`config.mk`:
```
export PLATFORM = ihp-sg13g2
export DESIGN_NAME = stopwatch_ctrl_flat
export DESIGN_NICKNAME = d
export VERILOG_FILES = /design/src/rtl/stopwatch_ctrl_if.sv /design/src/rtl/stopwatch_ctrl.sv /design/src/flat_wrapper.sv
export SDC_FILE = /design/constraint.sdc
export NUM_CORES = 1
export LEC_CHECK = 0
export ABC_CLOCK_PERIOD_IN_PS = 1500
export BUFFER_PORTS_ARGS = -buffer_cell sg13g2_buf_2
export CORE_ASPECT_RATIO = 1.75
export CORE_MARGIN = 20
export CORE_UTILIZATION = 42
export DETAILED_ROUTE_END_ITERATION = 6
export PLACE_DENSITY = 0.61
export SYNTH_ARGS = -nofsm -noshare
export SYNTH_HDL_FRONTEND = slang
export SYNTH_SLANG_ARGS = --single-unit
```
`constraint.sdc`:
```
create_clock -name clk -period 1.5 [get_ports clk]
set_clock_uncertainty 0.2 [all_clocks]
set_input_delay 0.15 -clock clk [delete_from_list [all_inputs] [get_ports clk]]
set_output_delay 0.15 -clock clk [all_outputs]
set_load 0.005 [all_outputs]
```
`src/rtl/stopwatch_ctrl_if.sv`:
```
// Button/display bus between the stopwatch sequencer and its environment.
//   start_stop, lap_reset : debounced one-cycle button pulses (master -> slave)
//   count                 : elapsed ms (live accumulator or lap snapshot)
//   running, lap_active   : state indicators
//   saturated             : sticky, accumulator reached its maximum
//   ms_tick               : one-cycle pulse per counted millisecond
interface stopwatch_ctrl_if #(
  parameter int unsigned BITS = 26
) ();
  logic            start_stop;
  logic            lap_reset;
  logic [BITS-1:0] count;
  logic            running;
  logic            lap_active;
  logic            saturated;
  logic            ms_tick;

  modport master (
    output start_stop, lap_reset,
    input  count, running, lap_active, saturated, ms_tick
  );

  modport slave (
    input  start_stop, lap_reset,
    output count, running, lap_active, saturated, ms_tick
  );
endinterface

```
`src/rtl/stopwatch_ctrl.sv`:
```
// Millisecond stopwatch sequencer: divides clk into a 1 ms tick, keeps the
// elapsed-ms accumulator and runs the start/stop/lap/clear state machine.
//   clk   : system clock, rising edge
//   reset : synchronous, active-high
//   bus   : stopwatch_ctrl_if.slave (button pulses in, count/status out)
module stopwatch_ctrl #(
  parameter int unsigned BITS    = 26,
  parameter int unsigned CLK_DIV = 50000,
  parameter int unsigned MAX_MS  = 35999999
) (
  input  logic             clk,
  input  logic             reset,
  stopwatch_ctrl_if.slave  bus
);

  localparam int unsigned PW = $clog2(CLK_DIV);

  typedef enum logic [1:0] {
    S_IDLE    = 2'd0,
    S_RUNNING = 2'd1,
    S_LAP     = 2'd2,
    S_PAUSED  = 2'd3
  } state_t;

  state_t          r_state;
  state_t          w_state_nxt;
  logic [PW-1:0]   r_presc;
  logic [BITS-1:0] r_acc;
  logic [BITS-1:0] r_lap;
  logic            r_sat;
  logic            r_tick;

  logic w_run;
  logic w_wrap;
  logic w_sat_hit;
  logic w_ss;
  logic w_clear;
  logic w_capture;

  // Prescaler only advances while the watch is counting (RUNNING or LAP).
  assign w_run     = (r_state == S_RUNNING) || (r_state == S_LAP);
  assign w_wrap    = w_run && (r_presc == PW'(CLK_DIV - 1));
  // A tick arriving at the ceiling is swallowed and freezes the watch.
  assign w_sat_hit = w_wrap && (r_acc == BITS'(MAX_MS));
  // Once saturated, start_stop is dead until a clear.
  assign w_ss      = bus.start_stop && !((r_state == S_PAUSED) && r_sat);

  // State register.
  always_ff @(posedge clk) begin
    if (reset) begin
      r_state <= S_IDLE;
    end else begin
      r_state <= w_state_nxt;
    end
  end

  // Next-state logic; start_stop has priority over lap_reset.
  always_comb begin
    w_state_nxt = r_state;
    w_clear     = 1'b0;
    w_capture   = 1'b0;
    case (r_state)
      S_IDLE: begin
        if (w_ss) w_state_nxt = S_RUNNING;
      end
      S_RUNNING: begin
        if (w_ss) begin
          w_state_nxt = S_PAUSED;
        end else if (bus.lap_reset) begin
          w_state_nxt = S_LAP;
          w_capture   = 1'b1;
        end
      end
      S_LAP: begin
        if (w_ss) begin
          w_state_nxt = S_PAUSED;
        end else if (bus.lap_reset) begin
          w_state_nxt = S_RUNNING;
        end
      end
      S_PAUSED: begin
        if (w_ss) begin
          w_state_nxt = S_RUNNING;
        end else if (bus.lap_reset) begin
          w_state_nxt = S_IDLE;
          w_clear     = 1'b1;
        end
      end
      default: w_state_nxt = S_IDLE;
    endcase
    // Saturation overrides any button action in the same cycle.
    if (w_sat_hit) begin
      w_state_nxt = S_PAUSED;
      w_capture   = 1'b0;
    end
  end

  // Datapath: prescaler, tick pipeline, accumulator, lap snapshot, sticky flag.
  always_ff @(posedge clk) begin
    if (reset) begin
      r_presc <= '0;
      r_acc   <= '0;
      r_lap   <= '0;
      r_sat   <= 1'b0;
      r_tick  <= 1'b0;
    end else begin
      r_tick <= w_wrap && !w_sat_hit;
      if (w_clear) begin
        r_presc <= '0;
        r_acc   <= '0;
        r_lap   <= '0;
        r_sat   <= 1'b0;
      end else begin
        // acc follows ms_tick by one edge; lap captures the pre-increment value.
        if (r_tick)    r_acc <= r_acc + BITS'(1);
        if (w_capture) r_lap <= r_acc;
        if (w_sat_hit) r_sat <= 1'b1;
        // PAUSED holds the sub-ms phase; IDLE keeps it at zero.
        if (w_wrap) begin
          r_presc <= '0;
        end else if (w_run) begin
          r_presc <= r_presc + PW'(1);
        end else if (r_state == S_IDLE) begin
          r_presc <= '0;
        end
      end
    end
  end

  // Outputs are pure register decodes.
  assign bus.count      = (r_state == S_LAP) ? r_lap : r_acc;
  assign bus.running    = w_run;
  assign bus.lap_active = (r_state == S_LAP);
  assign bus.saturated  = r_sat;
  assign bus.ms_tick    = r_tick;

endmodule

```
`src/flat_wrapper.sv`:
```
// flat-port wrapper written by rule: the top's interface ports become plain ports
module stopwatch_ctrl_flat 
#(
  parameter int unsigned BITS    = 26,
  parameter int unsigned CLK_DIV = 50000,
  parameter int unsigned MAX_MS  = 35999999
)
  (clk, reset, bus_start_stop, bus_lap_reset, bus_count, bus_running, bus_lap_active, bus_saturated, bus_ms_tick);
  stopwatch_ctrl_if #(.BITS(BITS)) bus_i ();
  input  logic clk;
  input  logic reset;
  input wire logic [$bits(bus_i.start_stop)-1:0] bus_start_stop;
  input wire logic [$bits(bus_i.lap_reset)-1:0] bus_lap_reset;
  output wire logic [$bits(bus_i.count)-1:0] bus_count;
  output wire logic [$bits(bus_i.running)-1:0] bus_running;
  output wire logic [$bits(bus_i.lap_active)-1:0] bus_lap_active;
  output wire logic [$bits(bus_i.saturated)-1:0] bus_saturated;
  output wire logic [$bits(bus_i.ms_tick)-1:0] bus_ms_tick;
  assign bus_i.start_stop = bus_start_stop;
  assign bus_i.lap_reset = bus_lap_reset;
  assign bus_count = bus_i.count;
  assign bus_running = bus_i.running;
  assign bus_lap_active = bus_i.lap_active;
  assign bus_saturated = bus_i.saturated;
  assign bus_ms_tick = bus_i.ms_tick;
  stopwatch_ctrl #(.BITS(BITS), .CLK_DIV(CLK_DIV), .MAX_MS(MAX_MS)) u_core (.clk(clk), .reset(reset), .bus(bus_i));
endmodule
```
==> results of run 1 <==
state kept, by name, indices dropped and copies added, names as in the netlist:
signal and flops:
u_core.r_lap 26, u_core.bus.saturated 1, u_core.r_acc 26, u_core.r_state 2, u_core.r_presc 16, u_core.bus.ms_tick 1
cell families after synthesis:
logic type / count (synthesis)
other: 1
buffers and inverters: 28
DFF: 72
AOI/OAI and AO/OA: 41
xor gates and xnor gates: 36
and+or+nand+nor: 196
muxes: 29
what timing repair did:
action,CTS,global route
hold buffers,2,0
pin swaps,6,24
endpoints found under the setup margin,64,64
endpoints found under the hold margin,4,0
resized for setup,18,19
setup buffers,12,5
through the flow:
stage,setup TNS [ps],hold WS [ps],std cells,setup slack (ps)
finish,-187.7,85.16,619,-20.10
floorplan,0,8.720,474,21.84
global route,-3454,88.18,619,-97.87
detailed placement,-3140,86.11,577,-130.5
global placement,-2406,81.09,576,-107.5
CTS,-169.8,68.96,615,-20.65
power groups by stage:
| stage | Sequential, mW | Clock, mW | Combinational [mW] |
|---|---|---|---|
| final | 2.62 | 2.27 | 0.248 |
| after global routing | 2.61 | 2.38 | 0.273 |
| after CTS | 2.61 | 2.31 | 0.237 |
| after detailed placement | 2.64 | 0 | 0.195 |
| after global placement | 2.64 | 0 | 0.193 |
| after floorplan | 2.64 | 0 | 0.123 |
layout make-up:
class	instances	area, µm²
Clock buffer	17	749.3
Sequential cell	72	3534
Tie cell	72	522.5
Inverter	4	21.77
Fill cell	859	6581
Multi-Input combinational cell	302	3239
Clock inverter	8	43.55
Timing Repair Buffer	144	1435
worst max-delay path: cells and delay by family (launching register included):
| kind | cells | cell delay, ps |
|---|---|---|
| AND/OR/NAND/NOR | 5 | 800 |
| buffers and inverters | 1 | 100 |
| AO/OA/AOI/OAI | 1 | 90 |
| flip-flops | 1 | 200 |
cell usage in the layout (no fill, tap or decap), types with 2 or more instances in the layout:
master and n:
buf_4 7, xor2_1 19, nor2_2 3, nor4_1 3, nor4_2 5, inv_1 12
a21oi_1 10, buf_2 54, nor2b_2 2, nor3_2 4, buf_8 10, dfrbpq_1 68
mux2_1 29, or2_1 7, nand2b_1 2, and4_1 2, dlygate4sd3_1 2, buf_1 70
nor3_1 6, and2_1 6, o21ai_1 29, xnor2_1 17, nand2_2 3, tiehi 72
nor2_1 47, nor2b_1 4, nand3_1 13, buf_16 18, nand4_1 34, nand2_1 50
dfrbpq_2 4
worst min-delay path by stage:
| stage | start | to | slack [ps] | cells past startpoint |
|---|---|---|---|---|
| 2_1_floorplan | reset | u_core.bus.ms_tick | 9 | 1 |
| 3_3_place_gp | u_core.r_lap[10] | u_core.r_lap[10] | 80 | 2 |
| 3_5_place_dp | u_core.r_lap[19] | u_core.r_lap[19] | 90 | 2 |
| 4_1_cts | bus_start_stop | u_core.r_state[0] | 70 | 5 |
| 5_1_grt | bus_start_stop | u_core.r_state[0] | 90 | 5 |
| 6_report | bus_start_stop | u_core.r_state[0] | 90 | 5 |
routing by layer:
metal | GRT usage [%] | wire length [µm] | up-vias | part of all wire [%]
Metal1 | - | - | 1808 | -
Metal2 | 19.19 | 8001 | 1440 | 61
Metal3 | 8.544 | 4643 | 55 | 36
Metal4 | 0 | 426 | 0 | 3.3
Metal5 | 0 | 0 | - | 0
==> results by group, run 1 <==
Die
  – DIE WIDTH: 137.2 µm
  – Site row count: 44
  – Total core area: between 0.015 and 0.02 mm²
  – Io pins: 34
  – Die H: 210.1 µm
  – Die ar.: 0.02882 mm²
  – Starting Density: a little over two fifths
  – Tap Count: 0

CTS
  – Clock buffer depth: 2
  – Clock transition at path regs: roughly 30 ps
  – CTS root buf: buf_8
  – CTS tree: built
  – Worst-Skew Late Latency: about 300 ps
  – H-tree depth: 4
  – CTS Buf Count: 17
  – # clock sinks: 72

Detailed routing
  – TritonRoute pass-1 iters: 4
  – WL/cell: 21.12 µm
  – Total number of vias: roughly 3300
  – Final antenna-violating net count: 0
  – Post-Route WL: 13070 µm
  – Remaining DRCs: 0
  – Starting DRT DRC Count: ~180
  – Vias/cell: 5.336

Critical path
  – R2R cell count: 7
  – Worst-path maximum fanout: 7
  – Max incr delay on CP: between 200 and 250 ps
  – Setup crit start: u_core.r_acc[13]
  – Crit path kind: flip-flop to flip-flop
  – Most Frequent Cell on Critical Path: nor4_2
  – CP max-delay cell: nor4_2
  – Crit Reg-Reg Endpoint: u_core.r_lap[24]
  – Type of origin of the critical path: flip-flop
  – Worst Path Arrival: 1480 ps
  – Worst reg-to-reg setup slack: -20 ps
  – CP endpoint kind: flip-flop
  – Reg2reg start: u_core.r_acc[13]
  – Worst-path cell chain: nor4_2 > nand4_1 > nor4_2 > nand2b_2 > and2_2 > buf_4 > o21ai_1
  – Worst endpoint required time: 1460 ps
  – Crit path to: u_core.r_lap[24]

Finish
  – Antenna cell count: 0
  – Final #Nets: ~600
  – Area Overhead vs Synth: 37.47%
  – Finished Core Util: between 50% and 60%
  – Share of cells above drive strength 1: between 10% and 20%
  – Post-layout instance area: 0.009546 mm²

Power and ir drop
  – Clk pwr share: 44.2%
  – Part of the power in combinational logic: 4.8%
  – NetSw: between 0.7 and 0.8 mW
  – P_leak: 471.2 nW
  – Seq pwr share: 50.9%
  – VDD IR max: 6.529 mV
  – Pint: 4.341 mW
  – Pwr per Cell Area: 538.1 mW/mm²
  – Total chip power: 5.137 mW
  – Switching Share: ~15%

Placed design
  – Area after DPL: 0.008366 mm²
  – Port Buffers: 33
  – Post-detail-place hpwl: 10230 µm
  – Gpl congestion: 0.4911

Status
  – Failing checks: fanout limit, setup timing
  – Status: finished with violations

Synthesis
  – Synth Warn #: 1
  – #FFs+latches synth: 72
  – Post-synthesis mux area share: between 7 and 8%
  – Seq/Total Area, Yosys: 50.80%
  – Largest family of logic cells by synthesized area: simple AND/OR/NAND/NOR gates
  – Top-count cell post-synth: dfrbpq_1
  – Synth Area per Inst: approximately 17 µm²
  – Most area-consuming cells after synthesis: dfrbpq_1, mux2_1, nand2_1
  – Post-synthesis simple-gate area fraction: between 20% and 30%
  – Yosys top cell area share: between 50% and 60%
  – Synthesized cell area: a little under 0.007 mm²
  – Xor/xnor share of the synthesized area: 7.525%
  – Main flop type after synthesis: dfrbpq_1
  – Post-synthesis cell type count: 32
  – Synth top cells by count: dfrbpq_1, nand2_1, nor2_1
  – Compound-gate portion of the synthesized area: around 5.4%
  – Cells after Synth: 403
  – Area leader, netlist: dfrbpq_1

Hold path
  – Hold Crit Class: input port to flip-flop

STA
  – Hold Fails Final Rpt: 0
  – Max_slew headroom: 91.78%
  – Fin crit period: about 1500 ps
  – RSZ-0062 raised after global routing: yes
  – Final setup violating endpoints: 15
  – Worst Max-Slew Pin Slew: around 210 ps
  – Max frequency: between 600 and 700 MHz
  – Slew Viols, Final: 0
  – Final period util: 101.3%
  – Final WS setup: -20.10 ps
  – Max-fanout violation count: 1

Global routing
  – Overall Global Routing Usage: ~6.6%
  – Largest net degree at the start of global routing: 17
  – Initial antenna violation count: 0
  – First-pass GRT wire length: 21170 µm
  – Vias in the first global route: 3303
  – GR Overflow Total: 0

Flow run
  – Total of max-cap violations: 0
No activity file was read; power rests on OpenSTA's default activity.
==> inputs of run 2 (changes only) <==
- SKIP_LAST_GASP: not set -> 1
==> run 2 against run 1 <==
Net effect:
- the flow still finishes with violations (fanout limit, setup timing)
- worst setup slack worse by 4.6 ps
- cell count stayed put
- core utilization hardly changed
- highest routed layer unchanged
- cell area hardly changed
- worst hold slack hardly changed
- sequential power hardly changed
==> results by group, run 2 (synthesized netlist as in run 1, its figures left out) <==
Detailed routing
  – Routed Metal4 length: ~270 µm
  – Vias/cell: about 5.3
  – Uppermost layer routed: Metal4
  – Post-Route WL: 13090 µm
  – Remaining DRCs: 0
  – Starting DRT DRC Count: 152
  – TritonRoute pass-1 iters: 4
  – Final antenna-violating net count: 0
  – WL/cell: ~21 µm
  – Routed Metal2 length: approximately 8200 µm
  – Total number of vias: 3302
  – WL Metal3: 4665 µm

Die
  – Total core area: roughly 0.016 mm²
  – Starting Density: 43.06%
  – Die H: 210.1 µm
  – Io pins: 34
  – Tap Count: 0
  – Site row count: 44
  – Die ar.: 0.02882 mm²
  – DIE WIDTH: 137.2 µm

Placed design
  – Port Buffers: 33
  – Gpl congestion: a little under 0.5
  – Area after DPL: 0.008366 mm²
  – Post-detail-place hpwl: 10230 µm
  – Place WS: -130.5 ps
  – Post-Place Cells: 577

CTS
  – CTS tree: built
  – Clock buffer depth: 2
  – H-tree depth: 4
  – Worst-Skew Late Latency: 300 ps
  – CTS root buf: buf_8
  – # clock sinks: 72
  – CTS Buf Count: 17
  – Clock transition at path regs: about 30 ps

STA
  – Final hold slack: ~85 ps
  – RSZ-0062 raised after global routing: yes
  – Final WS setup: -24.72 ps
  – Final period util: 101.6%
  – Fin crit period: between 1500 and 2000 ps
  – Worst Max-Slew Pin Slew: 201.9 ps
  – Slew Viols, Final: 0
  – Final setup violating endpoints: 21
  – Max frequency: 655.9 MHz
  – Max-fanout violation count: 1
  – Max_slew headroom: 91.95%
  – Hold Fails Final Rpt: 0

Hold path
  – Hold Crit Class: input port to flip-flop
  – Hold Path Depth: 5

Finish
  – FILL cells: 859
  – Antenna cell count: 0
  – Share of cells above drive strength 1: 18.26%
  – Multi-input logic area: 0.003235 mm²
  – Post-layout instance area: 0.009542 mm²
  – Area Overhead vs Synth: 37.42%
  – Biggest regs: u_core.r_acc x26, u_core.r_lap x26, u_core.r_presc x16
  – Finished Core Util: 59.17%
  – Most frequent cells in the layout: tiehi, buf_1, dfrbpq_1
  – Final #Nets: about 620
  – Finished Layout Cells: 619
  – Commonest non-fill, non-tap cell in the layout: tiehi
  – FF/Latch Area: 0.003534 mm²

Power and ir drop
  – Pwr per Cell Area: 538.2 mW/mm²
  – Seq pwr share: between 50% and 60%
  – Part of the power in combinational logic: under 10%
  – Switching Share: 15.46%
  – VDD IR max: about 6.5 mV
  – P_leak: 471.5 nW
  – Pint: 4.341 mW
  – NetSw: 0.7942 mW
  – Clk pwr share: between 40 and 50%

Status
  – Failing checks: fanout limit, setup timing
  – Status: finished with violations

Critical path
  – Crit path kind: flip-flop to flip-flop
  – CP endpoint kind: flip-flop
  – Worst-path maximum fanout: 7
  – Type of origin of the critical path: flip-flop
  – Worst reg-to-reg setup slack: -20 ps
  – R2R cell count: 7
  – Worst endpoint required time: ~1500 ps
  – Worst Path Arrival: roughly 1500 ps

Global routing
  – First-pass GRT wire length: 21170 µm
  – Vias in the first global route: 3303
  – Initial antenna violation count: 0
  – Largest net degree at the start of global routing: 17
  – Overall Global Routing Usage: 6.581%
  – GR Overflow Total: 0

Flow run
  – Total of max-cap violations: 0
run 2: cell types whose count changed in the layout (fill, tap and decap cells not counted):
cell,change
nor2b_1,+1
nor2b_2,-1
run 2: layer usage:
metal	track usage [%]	vias up
Metal1	-	1810
Metal2	19.19	1449
Metal3	8.544	43
Metal4	0	0
Metal5	0	-
run 2: final timing paths:
kind,to,startpoint
setup reg to reg,u_core.r_lap[24],u_core.r_acc[13]
setup / recovery,u_core.r_lap[24],u_core.r_acc[13]
hold reg to reg,u_core.r_lap[14],u_core.r_lap[14]
hold / removal,u_core.r_state[0],bus_start_stop
run 2: timing repair:
item,in CTS,in global routing
endpoints found under the hold margin,4,0
pin swaps,6,24
setup buffers,12,5
resized for setup,18,18
hold buffers,2,0
setup endpoints to repair,64,64
run 2: metrics by stage:
| stage | power (mW) | TNS (ps) |
|---|---|---|
| after global placement | 2.830 | -2406 |
| after CTS | 5.162 | -169.8 |
| after floorplan | 2.762 | 0 |
| after detailed placement | 2.833 | -3140 |
| final | 5.136 | -265.2 |
| after global routing | 5.272 | -3447 |
run 2: power by group through the flow:
stage	Sequential, mW	Combinational (mW)	Clock [mW]
final	2.62	0.248	2.27
after global routing	2.61	0.273	2.38
after CTS	2.61	0.237	2.31
after detailed placement	2.64	0.195	0
after global placement	2.64	0.193	0
after floorplan	2.64	0.123	0
run 2: worst max-delay path: stages, from the launching register on:
cell and delay [ps]:
dfrbpq_2 200, nor4_2 170, nand4_1 180, nor4_2 230
nand2b_2 90, and2_2 130, buf_4 100, o21ai_1 90
run 2: area by class of cell:
cell class                 instances  area share (%)
clock buffer                      17           7.853
clock inverter                     8          0.4564
inverter                           4          0.2282
multi-input combinational        302           33.90
sequential                        72           37.04
tie                               72           5.476
timing repair buffer             144           15.04
==> inputs of run 3 (changes only) <==
- BUFFER_PORTS_ARGS: -buffer_cell sg13g2_buf_2 -> not set
- DONT_BUFFER_PORTS: not set -> 1
- PLACE_DENSITY: 0.61 -> 0.59
==> run 3 against run 2 <==
Net effect:
- critical path type unchanged
- largest power group unchanged
- largest cell class unchanged
- register-to-register slack lost 50 ps
- the flow still finishes with violations (fanout limit, setup timing)
- via count shrank 1.1%
- worst setup slack lost 47 ps
==> results by group, run 3 (synthesized netlist as in run 1, its figures left out) <==
Status
  – Status: finished with violations
  – Failing checks: fanout limit, setup timing

Detailed routing
  – Routed Metal4 length: 252 µm
  – Routed Metal2 length: 8218 µm
  – Starting DRT DRC Count: 177
  – Total number of vias: ~3300
  – Remaining DRCs: 0
  – WL Metal3: 4677 µm
  – Vias/cell: 5.424
  – Post-Route WL: 13150 µm
  – Final antenna-violating net count: 0
  – WL/cell: 21.84 µm
  – TritonRoute pass-1 iters: 4

Finish
  – Most frequent cells in the layout: buf_1, tiehi, dfrbpq_1
  – Commonest non-fill, non-tap cell in the layout: buf_1
  – Finished Layout Cells: 602
  – Antenna cell count: 0
  – Biggest regs: u_core.r_acc x26, u_core.r_lap x26, u_core.r_presc x16
  – Area Overhead vs Synth: 35.48%
  – Share of cells above drive strength 1: 13.12%
  – Final #Nets: 600

STA
  – Final WS setup: -72.09 ps
  – Slew Viols, Final: 0
  – Final period util: 104.8%
  – Max_slew headroom: 91.83%
  – RSZ-0062 raised after global routing: yes
  – Hold Fails Final Rpt: 0
  – Post-Route Setup TNS: -1158 ps
  – Max-fanout violation count: 1
  – Final setup violating endpoints: 35
  – Worst Max-Slew Pin Slew: 204.8 ps
  – Max frequency: between 600 and 700 MHz
  – Fin crit period: 1572 ps

Die
  – Die ar.: between 0.02 and 0.03 mm²
  – Total core area: 0.01613 mm²
  – Starting Density: 43.06%
  – DIE WIDTH: 137.2 µm
  – Tap Count: 0
  – Site row count: 44
  – Io pins: 34
  – Die H: 210.1 µm

Critical path
  – Crit path kind: flip-flop to flip-flop
  – Worst-path maximum fanout: 4
  – Worst-path cell chain: nand4_1 > buf_4 > or2_1 > buf_1 > nor4_2 > and3_2 > nand3_1 > mux2_1
  – Worst endpoint required time: 1470 ps
  – Type of origin of the critical path: flip-flop
  – Worst Path Arrival: ~1500 ps
  – CP max-delay cell: and3_2
  – Max incr delay on CP: 210 ps
  – CP endpoint kind: flip-flop

CTS
  – CTS root buf: buf_8
  – H-tree depth: 4
  – CTS Buf Count: 17
  – CTS tree: built
  – Clock transition at path regs: 30 ps
  – Clock buffer depth: 2
  – Worst-Skew Late Latency: roughly 300 ps
  – # clock sinks: 72

Global routing
  – Largest net degree at the start of global routing: 17
  – Overall Global Routing Usage: 6.404%
  – Vias in the first global route: 3255
  – Initial antenna violation count: 0
  – First-pass GRT wire length: 20550 µm
  – GR Overflow Total: 0

Placed design
  – Port Buffers: 0
  – Post-Place Cells: 550
  – Post-detail-place hpwl: 9773 µm
  – Gpl congestion: 0.4921

Power and ir drop
  – Total chip power: a little over 5 mW
  – P_leak: 470.4 nW
  – Pwr per Cell Area: 548.0 mW/mm²
  – VDD IR max: 5.527 mV

Flow run
  – Total of max-cap violations: 0

Hold path
  – Hold Crit Class: input port to flip-flop
==> run 3: cell types whose count changed in the layout (fill, tap and decap cells not counted), moves of 2 or more <==
cell	previous run	this run
buf_8	10	12
dlygate4sd3_1	2	9
nor3_1	6	8
buf_1	70	80
nor3_2	4	2
buf_2	54	19
==> run 3: stage by stage <==
| step | hold WS [ps] | setup slack [ps] | area [µm²] | utilization, % |
|---|---|---|---|---|
| 6_report | 28.30 | -72.09 | 9408 | 58.34 |
| 5_1_grt | 19.85 | -184.8 | 9408 | 58.34 |
| 4_1_cts | -82.55 | -98.40 | 9163 | 56.82 |
| 2_1_floorplan | 8.720 | 21.84 | 7459 | - |
| 3_3_place_gp | 18.36 | -144.3 | 8081 | 50.11 |
| 3_5_place_dp | 15.85 | -189.6 | 8081 | 50.11 |
==> run 3: where the power goes <==
group,switching [mW],internal [mW]
Combinational,0.130,0.129
Clock,0.670,1.61
Sequential,0.00380,2.61
==> run 3: layer usage <==
layer / share of wire [%] / global-route usage [%] / up-vias
Metal5: 0 / 0 / -
Metal4: 1.9 / 0 / 0
Metal3: 36 / 8.303 / 54
Metal2: 63 / 18.69 / 1432
Metal1: - / - / 1779
==> run 3: cell type report <==
class / instances / area, µm²
inverters: 4 / 21.77
clock buffers: 17 / 749.3
multi-input cells: 302 / 3231
clock inverters: 8 / 43.55
repair buffers: 127 / 1306
fillers: 893 / 6719
tie cells: 72 / 522.5
flip-flops and latches: 72 / 3533
==> run 3: final timing paths <==
path / startpoint / to / slack (ps) / depth (start not counted)
worst max-delay path: u_core.r_acc[6] / u_core.r_acc[21] / -70 / 8
worst min-delay path: bus_lap_reset / u_core.r_lap[2] / 30 / 5
worst max register to register: u_core.r_acc[6] / u_core.r_acc[21] / -70 / 8
worst min register to register: u_core.r_lap[6] / u_core.r_lap[6] / 90 / 2
==> run 3: worst max-delay path, delay by kind of cell, from the launching register on <==
family        cells  cell delay [ps]
buf+inv           2              210
flops             1              180
mux               1              150
simple gates      5              710
==> run 3: timing repair <==
action                                 4_1_cts  5_1_grt
hold buffers                                 7        2
pin swaps                                   18       25
setup endpoints to repair                   63       76
endpoints found under the hold margin       16        5
setup buffers                               14       11
gates resized for setup                     18       27
